[config.mk]
export PLATFORM = ihp-sg13g2
export DESIGN_NAME = cpa_pipe
export DESIGN_NICKNAME = d
export VERILOG_FILES = /design/src/rtl/cpa_pkg.sv /design/src/rtl/cpa_seg.sv /design/src/rtl/cpa_pipe.sv
export SDC_FILE = /design/constraint.sdc
export NUM_CORES = 1
export LEC_CHECK = 0
export BUFFER_PORTS_ARGS = -buffer_cell sg13g2_buf_2
export CELL_PAD_IN_SITES_DETAIL_PLACEMENT = 1
export CELL_PAD_IN_SITES_GLOBAL_PLACEMENT = 1
export CORE_ASPECT_RATIO = 1.5
export CORE_MARGIN = 20
export CORE_UTILIZATION = 30
export CTS_BUF_LIST = sg13g2_buf_4
export DETAILED_ROUTE_END_ITERATION = 8
export GPL_ROUTABILITY_DRIVEN = 0
export PLACE_DENSITY = 0.68
export RECOVER_POWER = 25
export REMOVE_ABC_BUFFERS = 1
export SLEW_MARGIN = 40
export SYNTH_ARGS = -nofsm -noshare
export SYNTH_HDL_FRONTEND = slang
export SYNTH_SLANG_ARGS = --single-unit
export TNS_END_PERCENT = 5
[constraint.sdc]
create_clock -name clk -period 1.7 [get_ports clk]
set_input_delay 0.34 -clock clk [delete_from_list [all_inputs] [get_ports clk]]
set_output_delay 0.34 -clock clk [all_outputs]
set_load 0.02 [all_outputs]
[src/rtl/cpa_pkg.sv]
// cpa_pkg -- shared constants for the carry-propagate pipeline.
//   Default widths of the compressor outputs feeding cpa_pipe, the result
//   width and the low-segment split point, plus a helper that sizes the
//   upper segment adder.  Configuration macro used by the users of this
//   package: CPA_COUT_EN (adds bit W_OUT of the sum as a carry-out).
package cpa_pkg;

  localparam int W_A     = 14;  // wide redundant vector (weight 2^0)
  localparam int W_B     = 10;  // narrow redundant vector (weight 2^B_SHIFT)
  localparam int B_SHIFT = 3;
  localparam int W_OUT   = 14;  // result width, modulo 2^W_OUT
  localparam int SEG     = 7;   // bits resolved in stage 1
  localparam int W_HI    = W_OUT - SEG;

  // Width of the stage-2 adder: the upper result bits, plus one extra bit
  // when the carry-out (bit W_OUT of the full sum) is produced.
  function automatic int hi_width(input int w_out, input int seg, input bit cout_en);
    return w_out - seg + (cout_en ? 1 : 0);
  endfunction

endpackage

[src/rtl/cpa_seg.sv]
// cpa_seg -- combinational N-bit adder segment with carry in and carry out.
//   a, b  : N-bit addends
//   cin   : carry into bit 0
//   sum   : N-bit sum
//   cout  : carry out of bit N-1
module cpa_seg #(
  parameter int N = 7
) (
  input  logic [N-1:0] a,
  input  logic [N-1:0] b,
  input  logic         cin,
  output logic [N-1:0] sum,
  output logic         cout
);

  logic [N:0] full;

  assign full = (N+1)'(a) + (N+1)'(b) + (N+1)'(cin);
  assign sum  = full[N-1:0];
  assign cout = full[N];

endmodule

[src/rtl/cpa_pipe.sv]
// cpa_pipe -- final carry-propagate adder of the multiplier datapath.
//   Adds the compressor's redundant vectors: in_a at weight 2^0 and in_b at
//   weight 2^B_SHIFT, giving out_sum = (in_a + (in_b << B_SHIFT)) mod 2^W_OUT.
//   Two pipeline stages: stage 1 resolves the low SEG bits and its carry,
//   stage 2 resolves the upper bits.  Valid/ready handshakes on both sides,
//   full throughput, back-pressure ripples back one stage per cycle.
// Ports:
//   clk, rst            clock (rising edge), asynchronous active-high reset
//   in_valid/in_ready   input handshake (in_ready is combinational)
//   in_a [W_A], in_b [W_B]  redundant operand vectors
//   out_valid/out_ready output handshake
//   out_sum [W_OUT]     result
//   out_cout            bit W_OUT of the full sum; present only when the
//                       CPA_COUT_EN macro is defined
module cpa_pipe #(
  parameter int W_A     = cpa_pkg::W_A,
  parameter int W_B     = cpa_pkg::W_B,
  parameter int B_SHIFT = cpa_pkg::B_SHIFT,
  parameter int W_OUT   = cpa_pkg::W_OUT,
  parameter int SEG     = cpa_pkg::SEG
) (
  input  logic             clk,
  input  logic             rst,
  input  logic             in_valid,
  output logic             in_ready,
  input  logic [W_A-1:0]   in_a,
  input  logic [W_B-1:0]   in_b,
  output logic             out_valid,
  input  logic             out_ready,
`ifdef CPA_COUT_EN
  output logic             out_cout,
`endif
  output logic [W_OUT-1:0] out_sum
);

  import cpa_pkg::*;

`ifdef CPA_COUT_EN
  localparam bit COUT_EN = 1'b1;
`else
  localparam bit COUT_EN = 1'b0;
`endif

  // Operand width seen by the adders and width of the upper segment.
  localparam int W_X  = W_OUT + (COUT_EN ? 1 : 0);
  localparam int W_U  = hi_width(W_OUT, SEG, COUT_EN);
  localparam int W_UP = W_OUT - SEG;

  // ---------------------------------------------------------------- control
  logic s1_valid_reg;
  logic out_valid_reg;
  logic s1_en;
  logic s2_en;

  assign s2_en    = !out_valid_reg || out_ready;
  assign s1_en    = !s1_valid_reg || s2_en;
  assign in_ready = s1_en;
  assign out_valid = out_valid_reg;

  // ---------------------------------------------------------------- stage 1
  // Operands aligned to their weights; anything at or above bit W_X cannot
  // affect the kept result and is truncated here.
  logic [W_X-1:0] a_ext;
  logic [W_X-1:0] b_ext;

  assign a_ext = W_X'(in_a);
  assign b_ext = W_X'(in_b) << B_SHIFT;

  logic [SEG-1:0] lo_sum;
  logic           lo_carry;

  cpa_seg #(.N(SEG)) u_seg_lo (
    .a    (a_ext[SEG-1:0]),
    .b    (b_ext[SEG-1:0]),
    .cin  (1'b0),
    .sum  (lo_sum),
    .cout (lo_carry)
  );

  logic [SEG-1:0] s1_lo_reg;
  logic           s1_c1_reg;
  logic [W_U-1:0] s1_a_hi_reg;
  logic [W_U-1:0] s1_b_hi_reg;

  always_ff @(posedge clk or posedge rst) begin
    if (rst) begin
      s1_valid_reg <= 1'b0;
      s1_lo_reg    <= '0;
      s1_c1_reg    <= 1'b0;
      s1_a_hi_reg  <= '0;
      s1_b_hi_reg  <= '0;
    end else if (s1_en) begin
      s1_valid_reg <= in_valid;
      // Data only moves on an accepted operand; otherwise it is don't-care
      // behind s1_valid_reg and keeping it avoids toggling on idle cycles.
      if (in_valid) begin
        s1_lo_reg   <= lo_sum;
        s1_c1_reg   <= lo_carry;
        s1_a_hi_reg <= a_ext[W_X-1:SEG];
        s1_b_hi_reg <= b_ext[W_X-1:SEG];
      end
    end
  end

  // ---------------------------------------------------------------- stage 2
  logic [W_U-1:0] hi_sum;
  logic           hi_carry_unused;  // carry past the result is always dropped

  cpa_seg #(.N(W_U)) u_seg_hi (
    .a    (s1_a_hi_reg),
    .b    (s1_b_hi_reg),
    .cin  (s1_c1_reg),
    .sum  (hi_sum),
    .cout (hi_carry_unused)
  );

  logic [W_OUT-1:0] out_sum_reg;

  always_ff @(posedge clk or posedge rst) begin
    if (rst) begin
      out_valid_reg <= 1'b0;
      out_sum_reg   <= '0;
    end else if (s2_en) begin
      // Reloading in the same cycle the consumer takes the old word gives
      // full throughput with no bubble.
      out_valid_reg <= s1_valid_reg;
      if (s1_valid_reg) begin
        out_sum_reg <= {hi_sum[W_UP-1:0], s1_lo_reg};
      end
    end
  end

  assign out_sum = out_sum_reg;

`ifdef CPA_COUT_EN
  logic out_cout_reg;

  always_ff @(posedge clk or posedge rst) begin
    if (rst) begin
      out_cout_reg <= 1'b0;
    end else if (s2_en && s1_valid_reg) begin
      out_cout_reg <= hi_sum[W_U-1];
    end
  end

  assign out_cout = out_cout_reg;
`endif

endmodule

==> out/results.env, run 1 <==
WORSTHOLDSTART='in_valid'
TIMING.SLEW.HEADROOM_PCT=90.8
FINALCRITPERIODSHARE_PCT=82.8
WHS_PATH_DEPTH=2
POST_SYNTH.CELL_AREA_AVG_SQ_UM=20.2
ROWS=32
TRITONCTS='built'
CTS_REPAIR_RESIZE_COUNT=0
LAYOUT.AREA.SEQ_SQ_UM=1810
CLOCK_POWER_SHARE_PCT=16.4
MAX_SLEW.WORST_PIN.SLEW_NS=0.232
DRT_ITER0_DRC=36
ENDPOINT_WITH_THE_WORST_HOLD_SLACK='s1_valid_reg'
DIEHEIGHT_UM=166
FOOTPRINT_OF_THE_MULTI_INPUT_GATES_SQ_UM=1320
IR_WORST_VDD_mV=7.65
ANTENNA_LEFT=0
SETUP.WORST_PATH.END_CLASS='flop'
FINALWORSTPATHREQUIREDPERIOD_NS=1.41
LARGEST_REGISTER_FFS=14
FLOORPLAN.INITIALDENSITY_PCT=31.4
FINISH.NET_COUNT=249
GRT.OVERFLOW.TOTAL=0
SLEW_LIMIT_FAILS=0
GRT_SETUP_UNREPAIRED='no'
SYNTH.TOP_CELLS.BY_AREA='sg13g2_dfrbpq_1 (57%), sg13g2_mux2_1 (14%), sg13g2_xnor2_1 (5.5%), sg13g2_o21ai_1 (4.8%), sg13g2_nand2_1 (4.1%)'
TAPCELL.INSERTED=0
YS_SEQ_ELEMENTS=37
ROUTE.VIAS.TOTAL=1260
NETSWITCHINGFRACTION_PCT=22.0
FANOUT_VIOLATIONS=0
SETUP-VIOLATIONS-FINAL=0
YOSYSTOPAREACELLSHARE_PCT=56.8
CRITICAL_PATH.REG2REG.STARTPOINT='s1_a_hi_reg[0]'
CORE_REGION_AREA_SQ_UM=10200
GRTUSAGETOTAL_PCT=4.01
FINALHOLDWORSTSLACK_NS=0.274
HTREE_NUM_LEVELS=3
NUMPORTBUFFERS=43
NUMBER_OF_CELLS_ON_THE_WORST_REG_TO_REG_PATH=7
POWER.COMBINATIONAL.FRACTION_PCT=20.4
DP.FINAL_HPWL_MM=4.54
POWER.INTERNAL_mW=1.86
ROUTED_WIRE_LENGTH_PER_INSTANCE_UM=25.7
IO_PINS=44
YOSYSWARNINGCOUNT=1
WIRE_LENGTH_OF_THE_FIRST_GLOBAL_ROUTING_PASS_MM=8.75
GRT_MAX_DEGREE=9
CTS_NUM_SINKS=37
FINAL.SETUP.TNS_NS=0
ANTENNA_VIOLATIONS_BEFORE_REPAIR=0
CTS_INSERTED_BUFFERS=9
PWR-SHARE-SEQ_PCT=63.2
DRT-PASS1-ITER-COUNT=3
HOLD_BUFFERS=0
DIE_X_UM=124
POSTROUTEWIRELENGTH_MM=5.71
RESULT_OF_THE_RUN='completed'
WORSTPATHREQUIRED_NS=1.80
FILLER_CELL_COUNT=726
INSERTION_DELAY_NS=0.23
SETUP.WORST_PATH.CLASS='reg2reg'
R2R_SLACK_NS=0.29
CLOCK_PATH_BUFFERS=2
MAX_CLOCK_FREQ_MHz=711
POSTCTSSETUPBUFFERS=0
CLOCK_TREE.ROOT_CELL='sg13g2_buf_4'
YOSYSUNIQUECELLTYPES=20
CELLPOWERDENSITY_nW_PER_UM2=629
ARRIVAL_NS=1.51
MAX_CAP_VIOL_COUNT=0
LAYOUT-DRIVE-GT1-SHARE_PCT=24.8
FLOORPLAN.DIE_AREA_SQ_UM=20700
WORST_SETUP_HOLD_PATH_CLK_SLEW_NS=0.04
ANTENNA-DIODE-COUNT=0
CRIT_PATH_START_KIND='flop'
AREA_ADDED_BETWEEN_SYNTHESIS_AND_FINISH_PCT=18.9
POWER.STATIC_LEAKAGE_nW=395
SWITCHINGPOWER_uW=525
CLOCK-SKEW-FINAL_NS=0.00154
TIMING_HOLD_VIOLATIONS_FINAL=0
DRT_DRC_VIOLATIONS_LEFT=0
SYN-INSTANCE-COUNT=158
WORST_PATH_FANOUT_MAX=6
HOLD_PATH.CLASS='in2reg'
NUMBER_OF_GLOBAL_ROUTE_VIAS_BEFORE_REPAIR=1357
ROUTED_VIA_DENSITY=5.68
REGTOREGENDPOINT='out_sum[13]'
SEQ_AREA_FRAC_SYNTH_PCT=56.8
YOSYS_TOP_CELL_BY_AREA='sg13g2_dfrbpq_1'
POST_SYNTH_INSTANCE_AREA_SQ_UM=3190
routing by layer:
metal	routed length (um)	vias up	global-route usage, %	share of wire, %
Metal1	-	698	-	-
Metal2	3330	556	10.8	58
Metal3	2350	6	5.84	41
Metal4	24	0	0	0.42
Metal5	0	-	0	0
worst max-delay path, stage by stage (launching register included):
cell	delay [ns]
sg13g2_dfrbpq_1	0.23
sg13g2_o21ai_1	0.17
sg13g2_nand3_1	0.17
sg13g2_a221oi_1	0.23
sg13g2_o21ai_1	0.13
sg13g2_a21oi_2	0.11
sg13g2_mux2_1	0.17
sg13g2_o21ai_1	0.07
cell usage after synthesis (all sizes together):
cell	n
nor2b	3
o21ai	17
nand2	18
nand3b	1
xnor2	12
nand2b	3
nand3	2
nor3	4
nor2	8
buf	5
or2	1
xor2	6
dfrbpq	37
inv	4
a21o	1
a21oi	9
a221oi	2
mux2	25
final cells by class:
class	count	area share, %
clock buffers	9	3.44
clock inverters	3	0.430
inverters	4	0.574
multi-input cells	112	34.8
flip-flops and latches	37	47.8
repair buffers	57	13.0
cell usage in the layout, fill, tap and decap left out:
master and n:
sg13g2_buf_2 44, sg13g2_dfrbpq_1 37, sg13g2_mux2_1 24, sg13g2_nand2_1 18, sg13g2_o21ai_1 17, sg13g2_buf_1 13
sg13g2_xnor2_1 12, sg13g2_buf_4 9, sg13g2_nor2_1 8, sg13g2_a21oi_1 8, sg13g2_inv_1 7, sg13g2_xor2_1 6
sg13g2_nor3_1 4, sg13g2_nand2b_1 3, sg13g2_nor2b_1 3, sg13g2_nand3_1 2, sg13g2_a221oi_1 2, sg13g2_nand3b_1 1
sg13g2_or2_1 1, sg13g2_a21oi_2 1, sg13g2_a21o_1 1, sg13g2_mux2_2 1
through the flow:
stage / utilization, % / cell area (sq um) / instances / setup WS (ns) / power, mW
after floorplan: - / 3150 / 153 / 0.284 / 1.83
after global placement: 35.9 / 3650 / 210 / 0.356 / 2.01
after detailed placement: 35.9 / 3650 / 210 / 0.297 / 2.02
after CTS: 37.3 / 3790 / 222 / 0.286 / 2.42
after global routing: 37.3 / 3790 / 222 / 0.170 / 2.51
final: 37.3 / 3790 / 222 / 0.293 / 2.39
power by group through the flow:
stage,combinational (mW),sequential [mW],clock (mW)
5_1_grt,0.536,1.53,0.445
4_1_cts,0.500,1.51,0.404
6_report,0.487,1.51,0.391
3_3_place_gp,0.493,1.52,0
3_5_place_dp,0.497,1.52,0
2_1_floorplan,0.261,1.57,0
worst max path at each step:
stage | startpoint | depth (start not counted) | to
after floorplan | out_ready | 3 | s1_a_hi_reg[0]
after global routing | s1_a_hi_reg[0] | 7 | out_sum[13]
after global placement | s1_c1_reg | 7 | out_sum[13]
after detailed placement | s1_c1_reg | 7 | out_sum[13]
final | s1_a_hi_reg[0] | 7 | out_sum[13]
after CTS | s1_c1_reg | 7 | out_sum[13]
logic make-up after synthesis:
kind of cell    synth area share (%)
buf+inv                         1.82
xor+xnor                        8.19
mux                             14.3
flops                           56.8
compound gates                  8.87
simple gates                    10.0
No activity file was read; power rests on OpenSTA's default activity.
==> run 2, diff against run 1 <==
==> constraint.sdc (replaced) <==
create_clock -name clk -period 1.4 [get_ports clk]
set_input_delay 0.28 -clock clk [delete_from_list [all_inputs] [get_ports clk]]
set_output_delay 0.28 -clock clk [all_outputs]
set_load 0.02 [all_outputs]
==> run 2 against run 1 <==
  * Worst setup slack lost 0.20 ns
  * Maximum frequency rose by 8.1%
  * Critical path depth increased by 1
  * Sequential power increased by 21%
  * Largest power group unchanged
==> out/results.env, run 2 (synthesis results as in run 1) <==
POST-LAYOUT-TOTAL-POWER_mW=2.92  # +23%
GRTUSAGETOTAL_PCT=3.99  # -0.019 points
WORST_SETUP_HOLD_PATH_CLK_SLEW_NS=0.04  # about the same
TAPCELL.INSERTED=0  # unchanged
POST_ROUTE_CELL_AREA_SQ_UM=3890  # +2.5%
CP.BUFFERS_INVERTERS=1  # +1
CRIT_PATH_CELL_TRACE='o21ai_1, nand3_1, a221oi_1, buf_2, o21ai_1, a21oi_2, mux2_1, o21ai_1'
FINALHOLDWORSTSLACK_NS=0.216  # -0.0582 ns
TIMING_HOLD_VIOLATIONS_FINAL=0  # unchanged
HTREE_NUM_LEVELS=3  # unchanged
SETUP.WORST_PATH.END_CLASS='flop'
CORE_REGION_AREA_SQ_UM=10200  # unchanged
NUMBER_OF_GLOBAL_ROUTE_VIAS_BEFORE_REPAIR=1395  # +2.8%
CELLPOWERDENSITY_nW_PER_UM2=752  # +20%
DIE_X_UM=124  # unchanged
LARGEST_REGISTER_FFS=14  # unchanged
IR_WORST_VDD_mV=5.04  # -34%
WORST_PATH_FANOUT_MAX=6  # unchanged
RESULT_OF_THE_RUN='completed'
CLOCK_PATH_BUFFERS=2  # unchanged
DRT_DRC_VIOLATIONS_LEFT=0  # unchanged
INSERTION_DELAY_NS=0.23  # about the same
SETUP_SLACK_NS=0.0976  # -0.195 ns
FINISH.NET_COUNT=254  # +2.0%
GRT_MAX_DEGREE=9  # unchanged
ARRIVAL_NS=1.40  # -0.11 ns
HOLD_PATH.CLASS='in2reg'
ROUTED_VIA_DENSITY=5.49  # -3.2%
TRITONCTS='built'
DRT-PASS1-ITER-COUNT=4  # +1
LAYOUT-DRIVE-GT1-SHARE_PCT=26.9  # +2.1 points
POSTROUTEWIRELENGTH_MM=5.72  # +0.23%
DR_WL_METAL4_UM=36  # +50%
WORST_PATH_MOST_REPEATED_CELL='sg13g2_o21ai_1'
FINALWORSTPATHREQUIREDPERIOD_NS=1.30  # -0.105 ns
GRT.OVERFLOW.TOTAL=0  # unchanged
CPPEAKSTAGEDELAY_NS=0.21  # -0.02 ns
DR_WL_METAL3_MM=2.26  # -3.8%
CLOCK-SKEW-FINAL_NS=0.00552  # +0.00398 ns
CRIT_PATH_START_KIND='flop'
DETAILED_ROUTING_WIRELENGTH_ON_METAL2_MM=3.42  # +2.8%
MAX_CAP_VIOL_COUNT=0  # unchanged
SLEW_LIMIT_FAILS=0  # unchanged
MAX_CLOCK_FREQ_MHz=768  # +8.1%
TIMING.CRITICAL_PATH.SLOWEST_STAGE_CELL='sg13g2_dfrbpq_2'
POST_PLACE_INSTANCE_AREA_SQ_UM=3740  # +2.4%
ANTENNA_LEFT=0  # unchanged
DRT_ITER0_DRC=30  # -17%
CRIT_PATH_END='out_sum[13]'
TIMING.SLEW.HEADROOM_PCT=90.5  # -0.25 points
SETUP-VIOLATIONS-FINAL=0  # unchanged
SETUP.WORST_PATH.START='s1_c1_reg'
CRIT_CELLS=8  # +1
IO_PINS=44  # unchanged
AREA_ADDED_BETWEEN_SYNTHESIS_AND_FINISH_PCT=22.0
FLOORPLAN.DIE_AREA_SQ_UM=20700  # unchanged
CTS_INSERTED_BUFFERS=9  # unchanged
CLOCK_TREE.ROOT_CELL='sg13g2_buf_4'
DIEHEIGHT_UM=166  # unchanged
NUMBER_OF_CELLS_ON_THE_WORST_REG_TO_REG_PATH=8  # +1
ROUTE.VIAS.TOTAL=1247  # -1.0%
FLOORPLAN.INITIALDENSITY_PCT=31.4  # unchanged
DP.FINAL_HPWL_MM=4.52  # -0.40%
WIRE_LENGTH_OF_THE_FIRST_GLOBAL_ROUTING_PASS_MM=8.83  # +0.98%
DP_SLACK_NS=0.0561  # -0.241 ns
ROWS=32  # unchanged
REGTOREGENDPOINT='out_sum[13]'
FANOUT_VIOLATIONS=0  # unchanged
ANTENNA-DIODE-COUNT=0  # unchanged
MOST-COMMON-LAYOUT-CELLS='sg13g2_buf_2 (45), sg13g2_dfrbpq_1 (36), sg13g2_mux2_1 (24)'
FINALCRITPERIODSHARE_PCT=93.0  # +10 points
MOSTFREQUENTLAYOUTCELL='sg13g2_buf_2'
CRITICAL_PATH.REG2REG.STARTPOINT='s1_c1_reg'
MAX_SLEW.WORST_PIN.SLEW_NS=0.238  # +0.00634 ns
ANTENNA_VIOLATIONS_BEFORE_REPAIR=0  # unchanged
ROUTED_WIRE_LENGTH_PER_INSTANCE_UM=25.2  # -2.0%
R2R_SLACK_NS=0.1  # -0.20 ns
CRITPATHTOPFAMILY='compound AO/OA/AOI/OAI gates'
SETUP.WORST_PATH.CLASS='reg2reg'
NUMPORTBUFFERS=43  # unchanged
WORSTPATHREQUIRED_NS=1.50  # -0.30 ns
POWER.STATIC_LEAKAGE_nW=394  # -0.24%
CTS_NUM_SINKS=37  # unchanged
## run 2: cell types whose count changed in the layout (fill, tap and decap cells not counted), sizes merged
cell and change:
buf +5
## run 2: repair_timing
| item | in CTS | in global routing |
|---|---|---|
| gates resized for setup | 0 | 1 |
| setup buffers | 0 | 3 |
| setup endpoints to repair | 0 | 2 |
| hold buffers | 0 | 0 |
## run 2: metal layers
layer   track usage [%]  vias up  part of all wire, %
Metal1                -      710                    -
Metal2             10.9      531                   60
Metal3             5.69        6                   40
Metal5                0        -                    0
Metal4                0        0                 0.63
## run 2: worst min-delay path by stage
| stage | start | endpoint | slack (ns) | cells after the start |
|---|---|---|---|---|
| 2_1_floorplan | s1_lo_reg[3] | s1_lo_reg[3] | 0.26 | 2 |
| 3_3_place_gp | s1_lo_reg[5] | s1_lo_reg[5] | 0.27 | 2 |
| 3_5_place_dp | out_sum[10] | out_sum[10] | 0.27 | 2 |
| 4_1_cts | in_valid | s1_valid_reg | 0.21 | 2 |
| 5_1_grt | in_valid | s1_valid_reg | 0.20 | 2 |
| 6_report | in_valid | s1_valid_reg | 0.22 | 2 |
## run 2: through the flow
stage | util, % | instances | TNS [ns]
2_1_floorplan | - | 153 | 0
3_3_place_gp | 36.8 | 212 | 0
3_5_place_dp | 36.8 | 212 | 0
4_1_cts | 38.2 | 224 | 0
5_1_grt | 38.3 | 227 | -0.00529
6_report | 38.3 | 227 | 0
## run 2: cell type report
type / count / area [sq um]
flip-flops and latches: 37 / 1810
multi-input cells: 112 / 1320
fillers: 720 / 6270
inverters: 4 / 21.8
clock buffers: 9 / 131
clock inverters: 3 / 16.3
repair buffers: 62 / 588
## run 2: report_power, final
group | internal (mW) | switching, mW
combinational | 0.317 | 0.303
sequential | 1.72 | 0.102
clock | 0.241 | 0.238
==> run 3, diff against run 2 <==
--- a/config.mk
+++ b/config.mk
@@ -6,7 +6,7 @@
 export NUM_CORES = 1
 export LEC_CHECK = 0
 export BUFFER_PORTS_ARGS = -buffer_cell sg13g2_buf_2
-export CELL_PAD_IN_SITES_DETAIL_PLACEMENT = 1
+export CELL_PAD_IN_SITES_DETAIL_PLACEMENT = 0
 export CELL_PAD_IN_SITES_GLOBAL_PLACEMENT = 1
 export CORE_ASPECT_RATIO = 1.5
 export CORE_MARGIN = 20
@@ -16,7 +16,6 @@
 export GPL_ROUTABILITY_DRIVEN = 0
 export PLACE_DENSITY = 0.68
 export RECOVER_POWER = 25
-export REMOVE_ABC_BUFFERS = 1
 export SLEW_MARGIN = 40
 export SYNTH_ARGS = -nofsm -noshare
 export SYNTH_HDL_FRONTEND = slang
==> run 3 against run 2 <==
  * Maximum frequency grew 0.82%
  * Clock skew shrank 0.00081 ns
  * Critical path type unchanged
  * Clock-buffer cell count is the same
  * Sequential power is essentially flat
  * Cell count shrank 1.3%
  * Highest routed layer unchanged
  * Flip-flop and latch count is the same
  * Critical path depth shrank 1
  * Combinational power shrank 2%
  * Design area shrank 1.7%
  * Largest cell class unchanged
  * Non-clock buffer count shrank 3
  * Utilization shrank 0.66 points
  * Largest power group unchanged
==> out/results.env, run 3 (synthesis results as in run 1) <==
AREA_ADDED_BETWEEN_SYNTHESIS_AND_FINISH_PCT=19.9
SETUP-VIOLATIONS-FINAL=0  # unchanged
ANTENNA_VIOLATIONS_BEFORE_REPAIR=0  # unchanged
CLOCK_POWER_SHARE_PCT=16.7  # +0.3 points
WORST_PATH_FANOUT_MAX=6  # unchanged
POWER.COMBINATIONAL.FRACTION_PCT=20.8  # -0.4 points
HTREE_NUM_LEVELS=3  # unchanged
ROWS=32  # unchanged
MOST-COMMON-LAYOUT-CELLS='sg13g2_buf_2 (47), sg13g2_dfrbpq_1 (36), sg13g2_mux2_1 (24)'
SLEW_LIMIT_FAILS=0  # unchanged
LAYOUT-DRIVE-GT1-SHARE_PCT=26.8  # -0.087 points
NUMBER_OF_GLOBAL_ROUTE_VIAS_BEFORE_REPAIR=1315  # -5.7%
POST_PLACE_INSTANCE_AREA_SQ_UM=3670  # -1.8%
FINISH.NET_COUNT=251  # -1.2%
NETSWITCHINGFRACTION_PCT=22.3  # +0.29 points
DP.FINAL_HPWL_MM=4.50  # -0.45%
TRITONCTS='built'
CLOCK_TREE.ROOT_CELL='sg13g2_buf_4'
POWER.INTERNAL_mW=2.27  # -0.61%
SYN-NUM-NETS=186
HOLD_BUFFERS=0  # unchanged
CELLPOWERDENSITY_nW_PER_UM2=763  # +1.5%
MAX_CAP_VIOL_COUNT=0  # unchanged
FANOUT_VIOLATIONS=0  # unchanged
MAX_CLOCK_FREQ_MHz=774  # +0.82%
CTS_NUM_SINKS=37  # unchanged
GRTUSAGETOTAL_PCT=3.98  # -0.0097 points
DIEHEIGHT_UM=166  # unchanged
IO_PINS=44  # unchanged
WORST_SETUP_HOLD_PATH_CLK_SLEW_NS=0.04  # about the same
ROUTE.VIAS.TOTAL=1234  # -1.0%
POSTROUTEWIRELENGTH_MM=5.60  # -2.1%
MOSTFREQUENTLAYOUTCELL='sg13g2_buf_2'
DIE_X_UM=124  # unchanged
HOLD_PATH.CLASS='in2reg'
POST-LAYOUT-TOTAL-POWER_mW=2.92  # -0.24%
CLOCK-SKEW-FINAL_NS=0.00471  # -0.000809 ns
MAX_SLEW.WORST_PIN.SLEW_NS=0.233  # -0.00470 ns
GRT_MAX_DEGREE=9  # unchanged
ROUTED_WIRE_LENGTH_PER_INSTANCE_UM=25.0  # -0.82%
CTS_INSERTED_BUFFERS=9  # unchanged
PWR-SHARE-SEQ_PCT=62.5  # about the same
WIRE_LENGTH_OF_THE_FIRST_GLOBAL_ROUTING_PASS_MM=8.63  # -2.4%
DRT_ITER0_DRC=58  # +93%
WORSTPATHREQUIRED_NS=1.50  # about the same
NUMPORTBUFFERS=43  # unchanged
RESULT_OF_THE_RUN='completed'
DRT_DRC_VIOLATIONS_LEFT=0  # unchanged
ANTENNA-DIODE-COUNT=0  # unchanged
POWER.STATIC_LEAKAGE_nW=414  # +4.9%
FINALWORSTPATHREQUIREDPERIOD_NS=1.29  # -0.0106 ns
FINALCRITPERIODSHARE_PCT=92.3  # -0.76 points
DRT-PASS1-ITER-COUNT=4  # unchanged
LARGEST_REGISTER_FFS=14  # unchanged
GRT.OVERFLOW.TOTAL=0  # unchanged
TIMING_HOLD_VIOLATIONS_FINAL=0  # unchanged
ARRIVAL_NS=1.40  # about the same
FLOORPLAN.INITIALDENSITY_PCT=31.4  # unchanged
TIMING.SLEW.HEADROOM_PCT=90.7  # +0.19 points
SETUP.WORST_PATH.CLASS='reg2reg'
CLOCK_PATH_BUFFERS=2  # unchanged
CRIT_PATH_START_KIND='flop'
ROUTED_VIA_DENSITY=5.51  # +0.28%
INSERTION_DELAY_NS=0.22  # about the same
SETUP.WORST_PATH.END_CLASS='flop'
IR_WORST_VDD_mV=8.20  # +63%
FILLER_CELL_COUNT=654  # -9.2%
TAPCELL.INSERTED=0  # unchanged
SWITCHINGPOWER_uW=650  # +1.1%
FLOORPLAN.DIE_AREA_SQ_UM=20700  # unchanged
CORE_REGION_AREA_SQ_UM=10200  # unchanged
ANTENNA_LEFT=0  # unchanged
POST_ROUTE_CELL_AREA_SQ_UM=3820  # -1.7%
==> run 3: path summary, 6_finish.rpt <==
check / start / endpoint / slack (ns) / depth (start not counted)
max in group asynchronous: rst / s1_c1_reg / 0.74 / 3
worst min-delay path: in_valid / s1_valid_reg / 0.22 / 2
worst max-delay path: s1_c1_reg / out_sum[13] / 0.11 / 7
worst max register to register: s1_c1_reg / out_sum[13] / 0.11 / 7
worst min register to register: out_sum[9] / out_sum[9] / 0.28 / 2
min in group asynchronous: rst / s1_a_hi_reg[0] / 0.37 / 2
==> run 3: routing by layer <==
layer   vias up  global-route usage, %  wire length, um
Metal1      700                      -                -
Metal2      524                   11.2             3370
Metal3       10                   5.45             2170
Metal4        0                      0               61
Metal5        -                      0                0
==> run 3: layout make-up <==
cell class	count	area [sq um]	share of cell area [%]
clock buffers	9	131	3.42
clock inverters	3	16.3	0.427
inverters	4	21.8	0.570
multi-input cells	112	1320	34.5
flip-flops and latches	37	1810	47.5
repair buffers	59	521	13.6
==> run 3: metrics by stage <==
step / instances / hold WS (ns) / setup WS [ns] / utilization (%) / TNS [ns]
5_1_grt: 224 / 0.200 / -0.00828 / 37.6 / -0.00828
6_report: 224 / 0.217 / 0.108 / 37.6 / 0
2_1_floorplan: 158 / 0.262 / 0.0952 / - / 0
3_3_place_gp: 211 / 0.271 / 0.105 / 36.1 / 0
3_5_place_dp: 211 / 0.275 / 0.0818 / 36.1 / 0
4_1_cts: 223 / 0.210 / 0.0731 / 37.5 / 0
==> run 3: power groups by stage <==
stage	combinational [mW]	sequential (mW)	clock (mW)
after floorplan	0.319	1.90	0
after global placement	0.614	1.84	0
after detailed placement	0.617	1.85	0
after CTS	0.618	1.83	0.501
after global routing	0.668	1.85	0.548
final	0.606	1.82	0.486
==> run 3: timing repair <==
item / CTS / global route
endpoints found under the setup margin: 0 / 1
gates resized for setup: 0 / 1
setup buffers: 0 / 1
==> run 3: worst max-delay path, cell delays in order (launching register included) <==
cell and delay (ns):
sg13g2_dfrbpq_2 0.21, sg13g2_o21ai_1 0.12, sg13g2_nand3_1 0.14, sg13g2_a221oi_1 0.25, sg13g2_o21ai_1 0.12, sg13g2_a21oi_2 0.11, sg13g2_mux2_1 0.17, sg13g2_o21ai_1 0.07
